<file path="src/rtl/mac_vec_acc.sv">
// rtl/mac_vec_acc.sv - pipelined signed MAC with saturation and dot-product framing
module mac_vec_acc #(
    parameter int IN_W       = 10,
    parameter int ACC_W      = 20,
    parameter int MUL_STAGES = 1,
    parameter int VEC_LEN    = 4,
    parameter bit SAT        = 1'b1
) (
    input  logic                    clk,
    input  logic                    reset,
    input  logic signed [IN_W-1:0]  a,
    input  logic signed [IN_W-1:0]  b,
    input  logic                    valid_in,
    input  logic                    acc_clr,
    output logic signed [ACC_W-1:0] f,
    output logic                    valid_out,
    output logic                    ovf
);

    localparam int PW = 2 * IN_W;
    localparam int CW = (VEC_LEN > 1) ? $clog2(VEC_LEN) : 1;
    localparam logic [CW-1:0]    LAST    = CW'((VEC_LEN > 0) ? VEC_LEN - 1 : 0);
    localparam logic [ACC_W-1:0] ACC_MAX = {1'b0, {(ACC_W-1){1'b1}}};
    localparam logic [ACC_W-1:0] ACC_MIN = {1'b1, {(ACC_W-1){1'b0}}};

    // Operand capture stage
    logic signed [IN_W-1:0] a_q, b_q;
    logic                   in_v_q;

    always_ff @(posedge clk) begin
        if (!reset) begin
            a_q    <= '0;
            b_q    <= '0;
            in_v_q <= 1'b0;
        end else begin
            in_v_q <= valid_in;
            if (valid_in) begin
                a_q <= a;
                b_q <= b;
            end
        end
    end

    logic signed [PW-1:0]    mul_w;
    logic signed [ACC_W-1:0] prod_ext;
    logic signed [ACC_W-1:0] p_acc;
    logic                    v_acc;

    assign mul_w    = a_q * b_q;
    assign prod_ext = ACC_W'(mul_w);

    generate
        if (MUL_STAGES == 0) begin : g_nopipe
            assign p_acc = prod_ext;
            assign v_acc = in_v_q;
        end else begin : g_pipe
            logic signed [ACC_W-1:0] p_q [MUL_STAGES];
            logic [MUL_STAGES-1:0]   v_q;

            always_ff @(posedge clk) begin
                if (!reset) begin
                    for (int i = 0; i < MUL_STAGES; i++) begin
                        p_q[i] <= '0;
                    end
                    v_q <= '0;
                end else begin
                    p_q[0] <= prod_ext;
                    v_q[0] <= in_v_q;
                    for (int i = 1; i < MUL_STAGES; i++) begin
                        p_q[i] <= p_q[i-1];
                        v_q[i] <= v_q[i-1];
                    end
                end
            end

            assign p_acc = p_q[MUL_STAGES-1];
            assign v_acc = v_q[MUL_STAGES-1];
        end
    endgenerate

    // Accumulate stage state
    logic signed [ACC_W-1:0] acc_q, acc_d;
    logic [CW-1:0]           cnt_q, cnt_d;
    logic                    ovf_acc_q, ovf_acc_d;
    logic signed [ACC_W-1:0] f_q, f_d;
    logic                    vout_q, vout_d;
    logic                    ovf_q, ovf_d;

    // acc_clr makes a same-cycle product element 0 of a fresh vector
    logic [CW-1:0]           cnt_eff;
    logic                    fresh;
    logic signed [ACC_W-1:0] base_w;
    logic signed [ACC_W:0]   sum_w;
    logic                    flag_w;
    logic signed [ACC_W-1:0] step_w;
    logic                    ovf_new;

    assign cnt_eff = acc_clr ? '0 : cnt_q;
    assign fresh   = (cnt_eff == '0);
    assign base_w  = fresh ? '0 : acc_q;
    assign sum_w   = {base_w[ACC_W-1], base_w} + {p_acc[ACC_W-1], p_acc};
    assign flag_w  = sum_w[ACC_W] ^ sum_w[ACC_W-1];
    assign step_w  = (SAT && flag_w) ? (sum_w[ACC_W] ? ACC_MIN : ACC_MAX)
                                     : sum_w[ACC_W-1:0];
    assign ovf_new = (fresh ? 1'b0 : ovf_acc_q) | flag_w;

    always_comb begin
        acc_d     = acc_q;
        cnt_d     = cnt_q;
        ovf_acc_d = ovf_acc_q;
        f_d       = f_q;
        ovf_d     = ovf_q;
        vout_d    = 1'b0;
        if (acc_clr) begin
            cnt_d     = '0;
            ovf_acc_d = 1'b0;
        end
        if (v_acc) begin
            if (VEC_LEN == 0) begin
                // Running mode: count only marks whether acc holds a live total
                acc_d     = step_w;
                cnt_d     = CW'(1);
                ovf_acc_d = ovf_new;
                f_d       = step_w;
                ovf_d     = ovf_new;
                vout_d    = 1'b1;
            end else if (cnt_eff == LAST) begin
                f_d       = step_w;
                ovf_d     = ovf_new;
                vout_d    = 1'b1;
                cnt_d     = '0;
                ovf_acc_d = 1'b0;
            end else begin
                acc_d     = step_w;
                cnt_d     = cnt_eff + 1'b1;
                ovf_acc_d = ovf_new;
            end
        end
    end

    always_ff @(posedge clk) begin
        if (!reset) begin
            acc_q     <= '0;
            cnt_q     <= '0;
            ovf_acc_q <= 1'b0;
            f_q       <= '0;
            vout_q    <= 1'b0;
            ovf_q     <= 1'b0;
        end else begin
            acc_q     <= acc_d;
            cnt_q     <= cnt_d;
            ovf_acc_q <= ovf_acc_d;
            f_q       <= f_d;
            vout_q    <= vout_d;
            ovf_q     <= ovf_d;
        end
    end

    assign f         = f_q;
    assign valid_out = vout_q;
    assign ovf       = ovf_q;

endmodule

</file>
<file path="config.mk">
export PLATFORM = ihp-sg13g2
export DESIGN_NAME = mac_vec_acc
export DESIGN_NICKNAME = d
export VERILOG_FILES = /design/src/rtl/mac_vec_acc.sv
export SDC_FILE = /design/constraint.sdc
export NUM_CORES = 1
export LEC_CHECK = 0
export ABC_AREA = 1
export BUFFER_PORTS_ARGS = -buffer_cell sg13g2_buf_1
export CAP_MARGIN = 20
export CORE_UTILIZATION = 58
export CTS_CLUSTER_SIZE = 5
export DETAILED_ROUTE_END_ITERATION = 8
export PLACE_DENSITY = 0.8
export SKIP_CTS_REPAIR_TIMING = 1
export SYNTH_ARGS = -nofsm -noshare
export SYNTH_HDL_FRONTEND = slang
export SYNTH_SLANG_ARGS = --single-unit
</file>
<file path="constraint.sdc">
create_clock -name clk -period 2.8 [get_ports clk]
set_clock_uncertainty 0.1 [all_clocks]
set_input_delay 0.28 -clock clk [delete_from_list [all_inputs] [get_ports clk]]
set_output_delay 0.28 -clock clk [all_outputs]
set_load 0.01 [all_outputs]
</file>
# [Yosys cells after proc, flatten, opt, wreduce, memory -nomap -nowiden]
# Memory sizes are Yosys's and may differ from the RTL's.
# Index checks and enable logic that the tools add are counted.
[word_totals] reg_bits=67 ramBits=20 inputBits=24 out_inout_bits=22 word_cells=39 memories=1
[classes] addsub=2 mul=1 eq_ne=1 n_mux=15 bitwise_logic=3 reduce_logical=6
[mem_list] name="g_pipe.p_q" words=1 width=20 read_ports=1 rd_ports_with_merged_regs=0 wr=1 line="57" text="logic signed [ACC_W-1:0] p_q [MUL_STAGES];"
[ops] cell="$mux 20" n=4
[ops] cell="$add 20x20->21" n=1
[ops] cell="$mul 10x10->20" n=1
[ops] cell="$reduce_or 20->1" n=1
[ops] cell="$mux 1" n=8
[ops] cell="$mux 2" n=3
[ops] cell="$reduce_and 2->1" n=3
[ops] cell="$add 2x1->2 const B" n=1
[ops] cell="$eq 2x2->1 const B" n=1
[ops] cell="$logic_not 2->1" n=1
[ops] cell="$reduce_bool 2->1" n=1
[ops] cell="$not 1->1" n=1
[ops] cell="$or 1x1->1" n=1
[ops] cell="$xor 1x1->1" n=1

# [Depth between registers and ports, before layout]
# Gate-level depths: netlist of run 1.
[depth] ltp_word=8 depth_mapped=35 depth_no_buf=35

# [Least setup slack after synthesis of run 1]
# OpenSTA, ideal clock, no wires.
[synth_timing] path_type="register to register" startpoint="reg a_q[1]" endpoint="mem g_pipe.p_q[0][19]" setup_ns=0.119 t_arrival_ns=2.588 t_required_ns=2.581 path_slack_ns=-0.007 path_stages_with_launch=30 path_buffers=1 synth_period_minus_slack_ns=2.807 cell_sequence="dfrbpq_1 -> buf_16 -> nand2_2 -> xnor2_1 -> xnor2_1 -> xnor2_1 -> xnor2_1 -> nand2_1 -> nor2b_2 -> xnor2_1 -> xor2_1 -> xor2_1 -> xnor2_1 -> xnor2_1 -> xnor2_1 -> nand2_2 -> nand3_1 -> nand3_1 -> nand2_2 -> nand2_2 -> nand2_2 -> nand2_2 -> nand2_2 -> nand2_2 -> nand2_2 -> nand2_2 -> nand2_2 -> nand2_2 -> nand2_2 -> nor2b_2"
[synth_between] elab_chain_len=2
[synth_lines] item="start: declaration" line="27" text="logic signed [IN_W-1:0] a_q, b_q;"
[synth_lines] item="start signal: assignment" line="32" text="a_q <= '0;"
[synth_lines] item="start signal: assignment" line="38" text="a_q <= a;"
[synth_lines] item="$mul 10x10->20" line="49" text="assign mul_w = a_q * b_q;"
[synth_lines] item="$mux 20 (no source line)"
[synth_lines] item="end: declaration" line="57"
# Every way passes these cells.

# [Worst setup path in the final report of run 1]
# Same ends and word-level chain as after synthesis.

==> reports/results.tsv, run 1 <==
stage	metric	value	unit
outcome	outcome	finished, violations left	
outcome	failing checks	fanout limit, setup timing	
sta	min Tclk post-route	3.10	ns
power	sequential power share	0.412	
grt	vias in the first global route	8597	
cells_and_area	layout net count	1777	
hold_path	hold crit path type	input pin to flip-flop	
synthesis	Synth Area per Inst	12.4	um2
worst_setup_path	critical register-to-register path startpoint	a_q[1]	
placement	number of I/O port buffers	45	
worst_setup_path	Worst EP required	2.89	ns
clocking	CTS max path bufs	2	
synthesis	register bit total from synthesis	87	
sta	setup TNS	-10.43	ns
die	core footprint	25800	um2
clocking	CTS Buf Count	17	
placement	HPWL after detailed placement	23200	um
route	Detail Route Antenna Nets	0	
sta	count of final setup violators	47	
sta	Worst Max-Slew Pin Slew	0.249	ns
worst_setup_path	crit path DAT	3.19	ns
cells_and_area	Post-Layout Cell Count	1760	
sta	fin worst setup slack	-0.302	ns
worst_setup_path	Startpoint Class	flip-flop	
power	combinational power share	0.309	
route	WL final	31300	um
placement	placed insts	1685	
worst_setup_path	Worst Path Max Fanout	7	
clocking	clock sinks	87	
clocking	htree depth	4	
sta	f_max	322	MHz
grt	initial antenna violation count	0	
die	initial core utilization	0.599	
worst_setup_path	Slowest-stage cell, CP	dfrbpq_2	
synthesis	synthesized cell area	15500	um2
cells_and_area	Layout area overhead	30.5	%
clocking	register clock-pin slew on the reported worst setup and hold paths	0.03	ns
synthesis	distinct cell type count after synthesis	36	
route	via count	9283	
worst_setup_path	Crit path largest cell delay	0.25	ns
cells_and_area	# diodes	0	
sta	max-fanout violation count	1	
worst_setup_path	CP Class	flip-flop to flip-flop	
placement	GPL Wtd Cong	0.508	
sta	Slew Viols, Final	0	
route	DR iter-0 viols	599	
power	Overall Power	4.56	mW
die	Die X	198	um
power	leak pwr	485	nW
die	die area	39400	um2
power	Max VDD drop	0.00661	V
grt	largest net degree at the start of global routing	17	
route	DRT Pass-1 Iters	5	
worst_setup_path	crit end category	flip-flop	
grt	first-pass GRT wire length	47900	um
die	Chip Height	198	um
die	Tapcell Cnt	0	
sta	Final Hold Viols	0	
synthesis	cell taking the most area after synthesis	dfrbpq_1	
sta	RSZ-0062 raised after global routing	yes	
clocking	worst skew pair latency	0.30	ns
sta	fin crit share	1.11	
power	switching share of power	0.263	
grt	GRT Overall Usage	0.0989	
route	Avg WL per Cell	17.8	um
worst_setup_path	Worst Setup SP	a_q[1]	
synthesis	Ys Warns	1	
synthesis	top-area cell type share of the netlist area	0.275	
power	Pint	3.36	mW
synthesis	register area share after synthesis	0.275	
die	# rows	42	
synthesis	Area contributors post-synth	dfrbpq_1 (28%), xnor2_1 (12%), a21oi_1 (9.0%)	
clocking	clock root buffer	buf_8	
hold_path	hold_sp	b[1]	
route	DR DRC count	0	
clocking	CTS tree	done	
worst_setup_path	Critical Path Most Common Cell	nand2_2	
synthesis	main flop type after synthesis	dfrbpq_1	
power	Psw	1.20	mW
power	Pwr Density	226	nW/um2
cells_and_area	share of cells above drive strength 1	0.113	
power	Clk network pwr share	0.279	
sta	Slew headroom	0.901	
synthesis	Cells after Synth	1252	
route	Via-to-Cell Ratio	5.27	
job	Max Cap Violations	0	
die	I/O Pins	46	
grt	total grt overflow	0	
## synthesized netlist by cell type (2+ instances only)
| cell | number |
|---|---|
| nand2_1 | 162 |
| a21oi_1 | 153 |
| inv_1 | 132 |
| xnor2_1 | 128 |
| o21ai_1 | 103 |
| nor2_1 | 90 |
| dfrbpq_1 | 87 |
| xor2_1 | 73 |
| nand3_1 | 48 |
| nand2_2 | 37 |
| nor2b_1 | 32 |
| and2_1 | 30 |
| buf_1 | 30 |
| a21o_1 | 25 |
| nand2b_1 | 25 |
| nor3_1 | 23 |
| buf_8 | 9 |
| and3_1 | 8 |
| buf_2 | 7 |
| a22oi_1 | 6 |
| buf_4 | 6 |
| or2_1 | 5 |
| a21oi_2 | 4 |
| inv_2 | 4 |
| nor2_2 | 4 |
| nor2b_2 | 4 |
| buf_16 | 3 |
| nand2b_2 | 3 |
| or2_2 | 3 |
| inv_4 | 2 |
## per-layer routing
metal	GRT usage	routed length (um)	vias to the layer above
Metal1	-	-	4989
Metal5	0	88	-
Metal4	0.00202	2120	18
Metal2	0.259	17500	3881
Metal3	0.147	11600	395
## sequential cells by signal, summed over array words and instances (netlist names)
register and count:
a_q 10, acc_q 20, b_q 10, cnt_q 2, f 20, g_pipe.p_q 20
g_pipe.v_q 1, in_v_q 1, ovf 1, ovf_acc_q 1, valid_out 1
## final cells by class
class                      count  area (um2)
fill                        1165        5630
inverter                     139         793
tie                           87         631
clock buffer                  17         749
multi-input combinational    970       10000
clock inverter                 9        49.0
timing repair buffer         451        3660
sequential                    87        4290
## path summary, 6_finish.rpt
check	endpoint	slack, ns	cells past startpoint
worst max-delay path	g_pipe.p_q[0][19]	-0.30	28
worst min-delay path	b_q[1]	0.05	3
worst max register to register	g_pipe.p_q[0][19]	-0.30	28
worst min register to register	g_pipe.v_q	0.16	2
## cell usage in the layout (no fill, tap or decap), drive strengths merged, types with 36 or more instances in the layout
cell    count
a21oi     157
buf       468
dfrbpq     87
inv       148
nand2     199
nand3      48
nor2       94
nor2b      36
o21ai     103
tiehi      87
xnor2     128
xor2       73
## worst max-delay path: cells and delay by family (launching register included)
family	cells	cell delay (ns)
XOR/XNOR	10	1.51
AND/OR/NAND/NOR	18	1.11
flip-flops	1	0.25
## cells by family after synthesis
family / Yosys count / synth area share
other: 1 / 0.000469
xor gates and xnor gates: 201 / 0.188
AOI/OAI and AO/OA: 291 / 0.178
buffers and inverters: 194 / 0.0971
DFF: 87 / 0.275
and+or+nand+nor: 478 / 0.260
## through the flow
stage / util / instance area, um2 / setup slack (ns) / hold slack, ns
finish: 0.782 / 20200 / -0.302 / 0.0482
global route: 0.782 / 20200 / -0.582 / 0.0372
CTS: 0.747 / 19300 / -0.229 / 0.0423
detailed placement: 0.716 / 18500 / -0.256 / 0.155
global placement: 0.716 / 18500 / -0.133 / 0.146
floorplan: - / 16100 / 0.0148 / 0.141
## power groups by stage
stage	sequential, mW	clock, mW	combinational [mW]
after floorplan	1.86	0	0.938
after global placement	1.88	0	1.24
after detailed placement	1.89	0	1.29
after CTS	1.87	1.29	1.30
after global routing	1.89	1.34	1.56
final	1.88	1.27	1.41
Power figures use the tool's default switching activity.
==> run 2: changes to the inputs <==
ABC_AREA = unset   (was 1)
CELL_PAD_IN_SITES_DETAIL_PLACEMENT = 1   (was unset)
CELL_PAD_IN_SITES_GLOBAL_PLACEMENT = 2   (was unset)
CORE_UTILIZATION = 36   (was 58)
PLACE_DENSITY = unset   (was 0.8)
PLACE_DENSITY_LB_ADDON = 0.1   (was unset)
==> run 2 against run 1 <==
  * Die area is 83% higher
  * Largest power group unchanged
  * Power is 12% lower
  * Design area is 22% higher
  * Count of clock-buffer cells in the layout stayed put
  * Sequential cell count stayed put
  * Fmax is 4.2% lower
  * Synthesized area is 27% higher
  * Wire length is 47% higher
  * The flow still finishes with violations (fanout limit, setup timing)
  * Global-route usage is 1.7 points lower
  * Final cell count is 23% higher
  * First-iteration DRC count is 23% lower
==> reports/results.tsv, run 2 <==
stage	metric	value	unit
route	WL final	46100	um
worst_setup_path	crit path DAT	3.31	ns
worst_setup_path	Critical Path Most Common Cell	buf_1	
synthesis	top-count cell post-synth	nand2_1	
sta	RSZ-0062 raised after global routing	yes	
placement	pre-CTS setup slack	-0.464	ns
sta	max-fanout violation count	1	
clocking	CTS tree	done	
cells_and_area	share of cells above drive strength 1	0.106	
cells_and_area	Layout area overhead	25.8	%
route	Metal4 wire length	649	um
hold_path	hold_sp	b[8]	
grt	vias in the first global route	12146	
worst_setup_path	CP Class	flip-flop to flip-flop	
worst_setup_path	Startpoint Class	flip-flop	
synthesis	synthesized cell area	19600	um2
die	die area	72000	um2
route	Routed Metal2 length	26600	um
die	Tapcell Cnt	0	
placement	GPL Wtd Cong	0.474	
synthesis	distinct cell type count after synthesis	37	
synthesis	cell taking the most area after synthesis	dfrbpq_1	
die	Die X	268	um
cells_and_area	layout net count	2182	
outcome	failing checks	fanout limit, setup timing	
outcome	outcome	finished, violations left	
grt	GRT Overall Usage	0.0821	
grt	initial antenna violation count	0	
die	# rows	61	
worst_setup_path	Worst Setup SP	b_q[3]	
route	Avg WL per Cell	21.3	um
worst_setup_path	critical register-to-register path startpoint	b_q[3]	
sta	Slew headroom	0.891	
clocking	clock root buffer	buf_8	
synthesis	main flop type after synthesis	dfrbpq_1	
die	I/O Pins	46	
clocking	htree depth	4	
placement	number of I/O port buffers	45	
worst_setup_path	Slowest-stage cell, CP	dfrbpq_2	
power	Pwr Density	163	nW/um2
die	Chip Height	268	um
sta	f_max	309	MHz
cells_and_area	commonest non-fill, non-tap cell in the layout	buf_1	
cells_and_area	# diodes	0	
synthesis	Ys Warns	1	
grt	largest net degree at the start of global routing	17	
cells_and_area	most frequent cells in the layout	buf_1 (537), nand2_1 (184), xnor2_1 (167)	
placement	placed insts	2063	
job	Max Cap Violations	0	
worst_setup_path	Worst Path Max Fanout	7	
clocking	worst skew pair latency	0.31	ns
die	core footprint	53700	um2
sta	count of final setup violators	9	
sta	Slew Viols, Final	0	
route	routed length on Metal3	18800	um
clocking	register clock-pin slew on the reported worst setup and hold paths	0.03	ns
power	Max VDD drop	0.00606	V
route	Via-to-Cell Ratio	5.45	
grt	total grt overflow	0	
sta	fin worst setup slack	-0.437	ns
synthesis	Area contributors post-synth	dfrbpq_1 (22%), xnor2_1 (12%), o21ai_1 (7.5%)	
power	leak pwr	1700	nW
synthesis	top-area cell type share of the netlist area	0.217	
sta	fin crit share	1.16	
cells_and_area	Final Instance Area	24700	um2
synthesis	register area share after synthesis	0.217	
worst_setup_path	Crit path largest cell delay	0.22	ns
clocking	clock sinks	87	
sta	min Tclk post-route	3.24	ns
hold_path	hold crit path type	input pin to flip-flop	
clocking	CTS Buf Count	17	
placement	HPWL after detailed placement	37600	um
synthesis	Synth Area per Inst	12.2	um2
clocking	CTS max path bufs	2	
sta	Final Hold Viols	0	
sta	final hold slack	0.0597	ns
synthesis	Cells after Synth	1608	
sta	Worst Max-Slew Pin Slew	0.273	ns
worst_setup_path	crit end category	flip-flop	
grt	first-pass GRT wire length	73100	um
synthesis	register bit total from synthesis	87	
route	DRT Pass-1 Iters	4	
route	DR iter-0 viols	461	
synthesis	synth cell count leaders	nand2_1 (197), xnor2_1 (167), o21ai_1 (162), a21oi_1 (144)	
route	via count	11803	
route	Detail Route Antenna Nets	0	
cells_and_area	Post-Layout Cell Count	2165	
die	initial core utilization	0.365	
placement	placed inst area	22800	um2
route	DR DRC count	0	
worst_setup_path	Worst EP required	2.88	ns
[run 2: cell types whose count changed after synthesis, moves of 26 or more]
| cell | change |
|---|---|
| buf_1 | +86 |
| nand2b_1 | +26 |
| buf_2 | +27 |
| inv_1 | -97 |
| xnor2_1 | +39 |
| a22oi_1 | +36 |
| nand2_2 | -30 |
| o21ai_1 | +59 |
| nand4_1 | +27 |
| nor2_1 | +26 |
| nand2_1 | +35 |
[run 2: stage by stage]
step	setup TNS, ns	util	total power [mW]
4_1_cts	-3.20	0.440	4.02
5_1_grt	-8.03	0.460	4.22
3_5_place_dp	-3.32	0.425	2.69
6_report	-1.97	0.460	4.02
2_1_floorplan	-0.886	-	2.43
3_3_place_gp	-1.46	0.425	2.66
[run 2: layout make-up]
| class | count | area (um2) |
|---|---|---|
| inverter | 35 | 191 |
| clock inverter | 9 | 49.0 |
| sequential | 87 | 4290 |
| timing repair buffer | 642 | 5330 |
| tie | 87 | 631 |
| clock buffer | 17 | 749 |
| multi-input combinational | 1288 | 13400 |
| fill | 4176 | 29000 |
[run 2: report_power, final]
part | switching, mW | total, mW | internal (mW)
Clock | 0.436 | 1.30 | 0.865
Combinational | 0.485 | 0.899 | 0.414
Sequential | 0.0563 | 1.82 | 1.76
[run 2: cell families after synthesis]
family          Yosys count  synth area share
xor+xnor                225             0.167
buf+inv                 232             0.117
simple gates            638             0.279
other cells               1          0.000370
mux                       9           0.00833
compound gates          416             0.212
flops                    87             0.217
[run 2: worst max-delay path, delay by kind of cell, from the launching register on]
family                 cells  cell delay [ns]
AO/OA/AOI/OAI              2             0.28
XOR/XNOR                   2             0.31
buffers and inverters     20             1.54
flip-flops                 1             0.22
AND/OR/NAND/NOR            7             0.66
[run 2: path summary, 6_finish.rpt]
check        cells after the start  slack [ns]                to
max                             31       -0.44  g_pipe.p_q[0][7]
min                              3        0.06            b_q[8]
max reg2reg                     31       -0.44  g_pipe.p_q[0][7]
min reg2reg                      1        0.17        g_pipe.v_q
[run 2: per-layer routing]
layer | up-vias | share of wire | track usage
Metal4 | 0 | 0.014 | 0.00108
Metal1 | 6456 | - | -
Metal5 | - | 0 | 0
Metal2 | 5232 | 0.58 | 0.210
Metal3 | 115 | 0.41 | 0.126
==> run 3: changes to the inputs <==
CTS_BUF_LIST = sg13g2_buf_16   (was unset)
==> run 3 against run 2 <==
  * Final cell count hardly changed
  * The flow still finishes with violations (fanout limit, setup timing)
  * Highest routed layer unchanged
  * Largest power group unchanged
  * Worst hold slack better by 0.082 ns
  * Sequential power is essentially flat
  * Count of clock-buffer cells in the layout did not move
  * Setup slack improved by 0.0096 ns
  * Design area about the same
  * Wire length about the same
  * Via count barely moved
  * Critical endpoint unchanged
==> reports/results.tsv, run 3 (synthesis results as in run 2) <==
stage	metric	value	unit
outcome	outcome	finished, violations left	
outcome	failing checks	fanout limit, setup timing	
worst_setup_path	critical register-to-register path startpoint	b_q[3]	
placement	placed inst area	22800	um2
placement	GPL Wtd Cong	0.474	
worst_setup_path	Worst R2R Path Depth	31	
die	Die X	268	um
grt	largest net degree at the start of global routing	17	
sta	f_max	310	MHz
route	DRT Pass-1 Iters	5	
worst_setup_path	Worst EP required	2.80	ns
cells_and_area	Final Instance Area	24700	um2
hold_path	hold_sp	a[1]	
sta	fin crit share	1.15	
clocking	worst skew pair latency	0.22	ns
cells_and_area	most frequent cells in the layout	buf_1 (536), nand2_1 (186), xnor2_1 (167)	
cells_and_area	# diodes	0	
sta	RSZ-0062 raised after global routing	yes	
grt	Most Crowded Layer GR	Metal2	
sta	min Tclk post-route	3.23	ns
die	Tapcell Cnt	0	
worst_setup_path	crit path DAT	3.22	ns
route	DR DRC count	0	
clocking	CTS max path bufs	2	
grt	initial antenna violation count	0	
clocking	CTS tree	done	
sta	Final Hold Viols	0	
grt	GR Util Metal3	0.126	
sta	Slew Viols, Final	0	
route	DR iter-0 viols	499	
grt	first-pass GRT wire length	73100	um
worst_setup_path	crit end category	flip-flop	
power	leak pwr	1700	nW
cells_and_area	commonest non-fill, non-tap cell in the layout	buf_1	
die	Chip Height	268	um
grt	GR Util Metal2	0.210	
sta	count of final setup violators	12	
sta	Worst Max-Slew Pin Slew	0.277	ns
clocking	register clock-pin slew on the reported worst setup and hold paths	0.03	ns
route	Avg WL per Cell	21.3	um
cells_and_area	Layout area overhead	25.9	%
die	initial core utilization	0.365	
clocking	clock root buffer	buf_16	
power	Max VDD drop	0.00605	V
power	Pwr Density	164	nW/um2
clocking	clock sinks	87	
cells_and_area	share of cells above drive strength 1	0.104	
hold_path	Hold Path Stages	3	
grt	total grt overflow	0	
die	die area	72000	um2
worst_setup_path	Worst Path Max Fanout	7	
cells_and_area	layout net count	2180	
grt	GR Util Metal4	0.00108	
sta	fin worst setup slack	-0.427	ns
worst_setup_path	CP Class	flip-flop to flip-flop	
placement	HPWL after detailed placement	37600	um
worst_setup_path	RR Endpoint	g_pipe.p_q[0][7]	
die	# rows	61	
worst_setup_path	Slowest-stage cell, CP	dfrbpq_2	
route	Detail Route Antenna Nets	0	
hold_path	hold crit path type	input pin to flip-flop	
grt	GRT Overall Usage	0.0821	
hold_path	hold endpoint	a_q[1]	
sta	max-fanout violation count	1	
route	Via-to-Cell Ratio	5.46	
worst_setup_path	Crit path largest cell delay	0.22	ns
worst_setup_path	Startpoint Class	flip-flop	
power	Overall Power	4.04	mW
job	Max Cap Violations	0	
worst_setup_path	R2R setup slack	-0.43	ns
sta	Slew headroom	0.890	
route	via count	11810	
clocking	htree depth	4	
worst_setup_path	Critical Path Most Common Cell	buf_1	
clocking	CTS Buf Count	17	
die	core footprint	53700	um2
placement	pre-CTS setup slack	-0.464	ns
placement	number of I/O port buffers	45	
grt	vias in the first global route	12143	
route	WL final	46100	um
die	I/O Pins	46	
run 3: cell types whose count changed in the layout (fill, tap and decap cells not counted), sizes merged:
cell / previous run / this run
buf: 659 / 657
run 3: worst max-delay path by stage:
stage                      start                 to  slack [ns]
final                     b_q[3]   g_pipe.p_q[0][7]       -0.43
after global routing      b_q[3]   g_pipe.p_q[0][7]       -0.73
after CTS                 a_q[3]  g_pipe.p_q[0][19]       -0.43
after detailed placement  a_q[3]  g_pipe.p_q[0][19]       -0.46
after global placement    a_q[3]  g_pipe.p_q[0][19]       -0.38
after floorplan           a_q[3]  g_pipe.p_q[0][19]       -0.11
run 3: area by class of cell:
cell class / instances / area [um2]
clock buffer: 17 / 771
clock inverter: 9 / 49.0
fill: 4176 / 29000
inverter: 35 / 191
multi-input combinational: 1288 / 13400
sequential: 87 / 4280
tie: 87 / 631
timing repair buffer: 640 / 5340
run 3: worst max-delay path, delay by kind of cell (launching register included):
kind            cells  cell delay, ns
compound gates      2            0.28
xor+xnor            2            0.31
buf+inv            20            1.55
flops               1            0.22
simple gates        7            0.66
run 3: per-stage QoR:
step / hold WS (ns) / TNS [ns] / instances / utilization
2_1_floorplan: 0.149 / -0.886 / 1694 / -
3_3_place_gp: 0.152 / -1.46 / 2063 / 0.425
3_5_place_dp: 0.156 / -3.32 / 2063 / 0.425
4_1_cts: 0.112 / -3.04 / 2089 / 0.440
5_1_grt: 0.123 / -8.44 / 2163 / 0.460
6_report: 0.141 / -1.90 / 2163 / 0.460
run 3: per-layer routing:
metal,part of all wire,wire [um]
Metal3,0.41,18700
Metal2,0.58,26600
Metal4,0.016,748
Metal5,0,0
run 3: where the power goes:
part	total (mW)	internal [mW]	switching, mW
Combinational	0.895	0.411	0.484
Clock	1.32	0.885	0.438
Sequential	1.82	1.76	0.0565
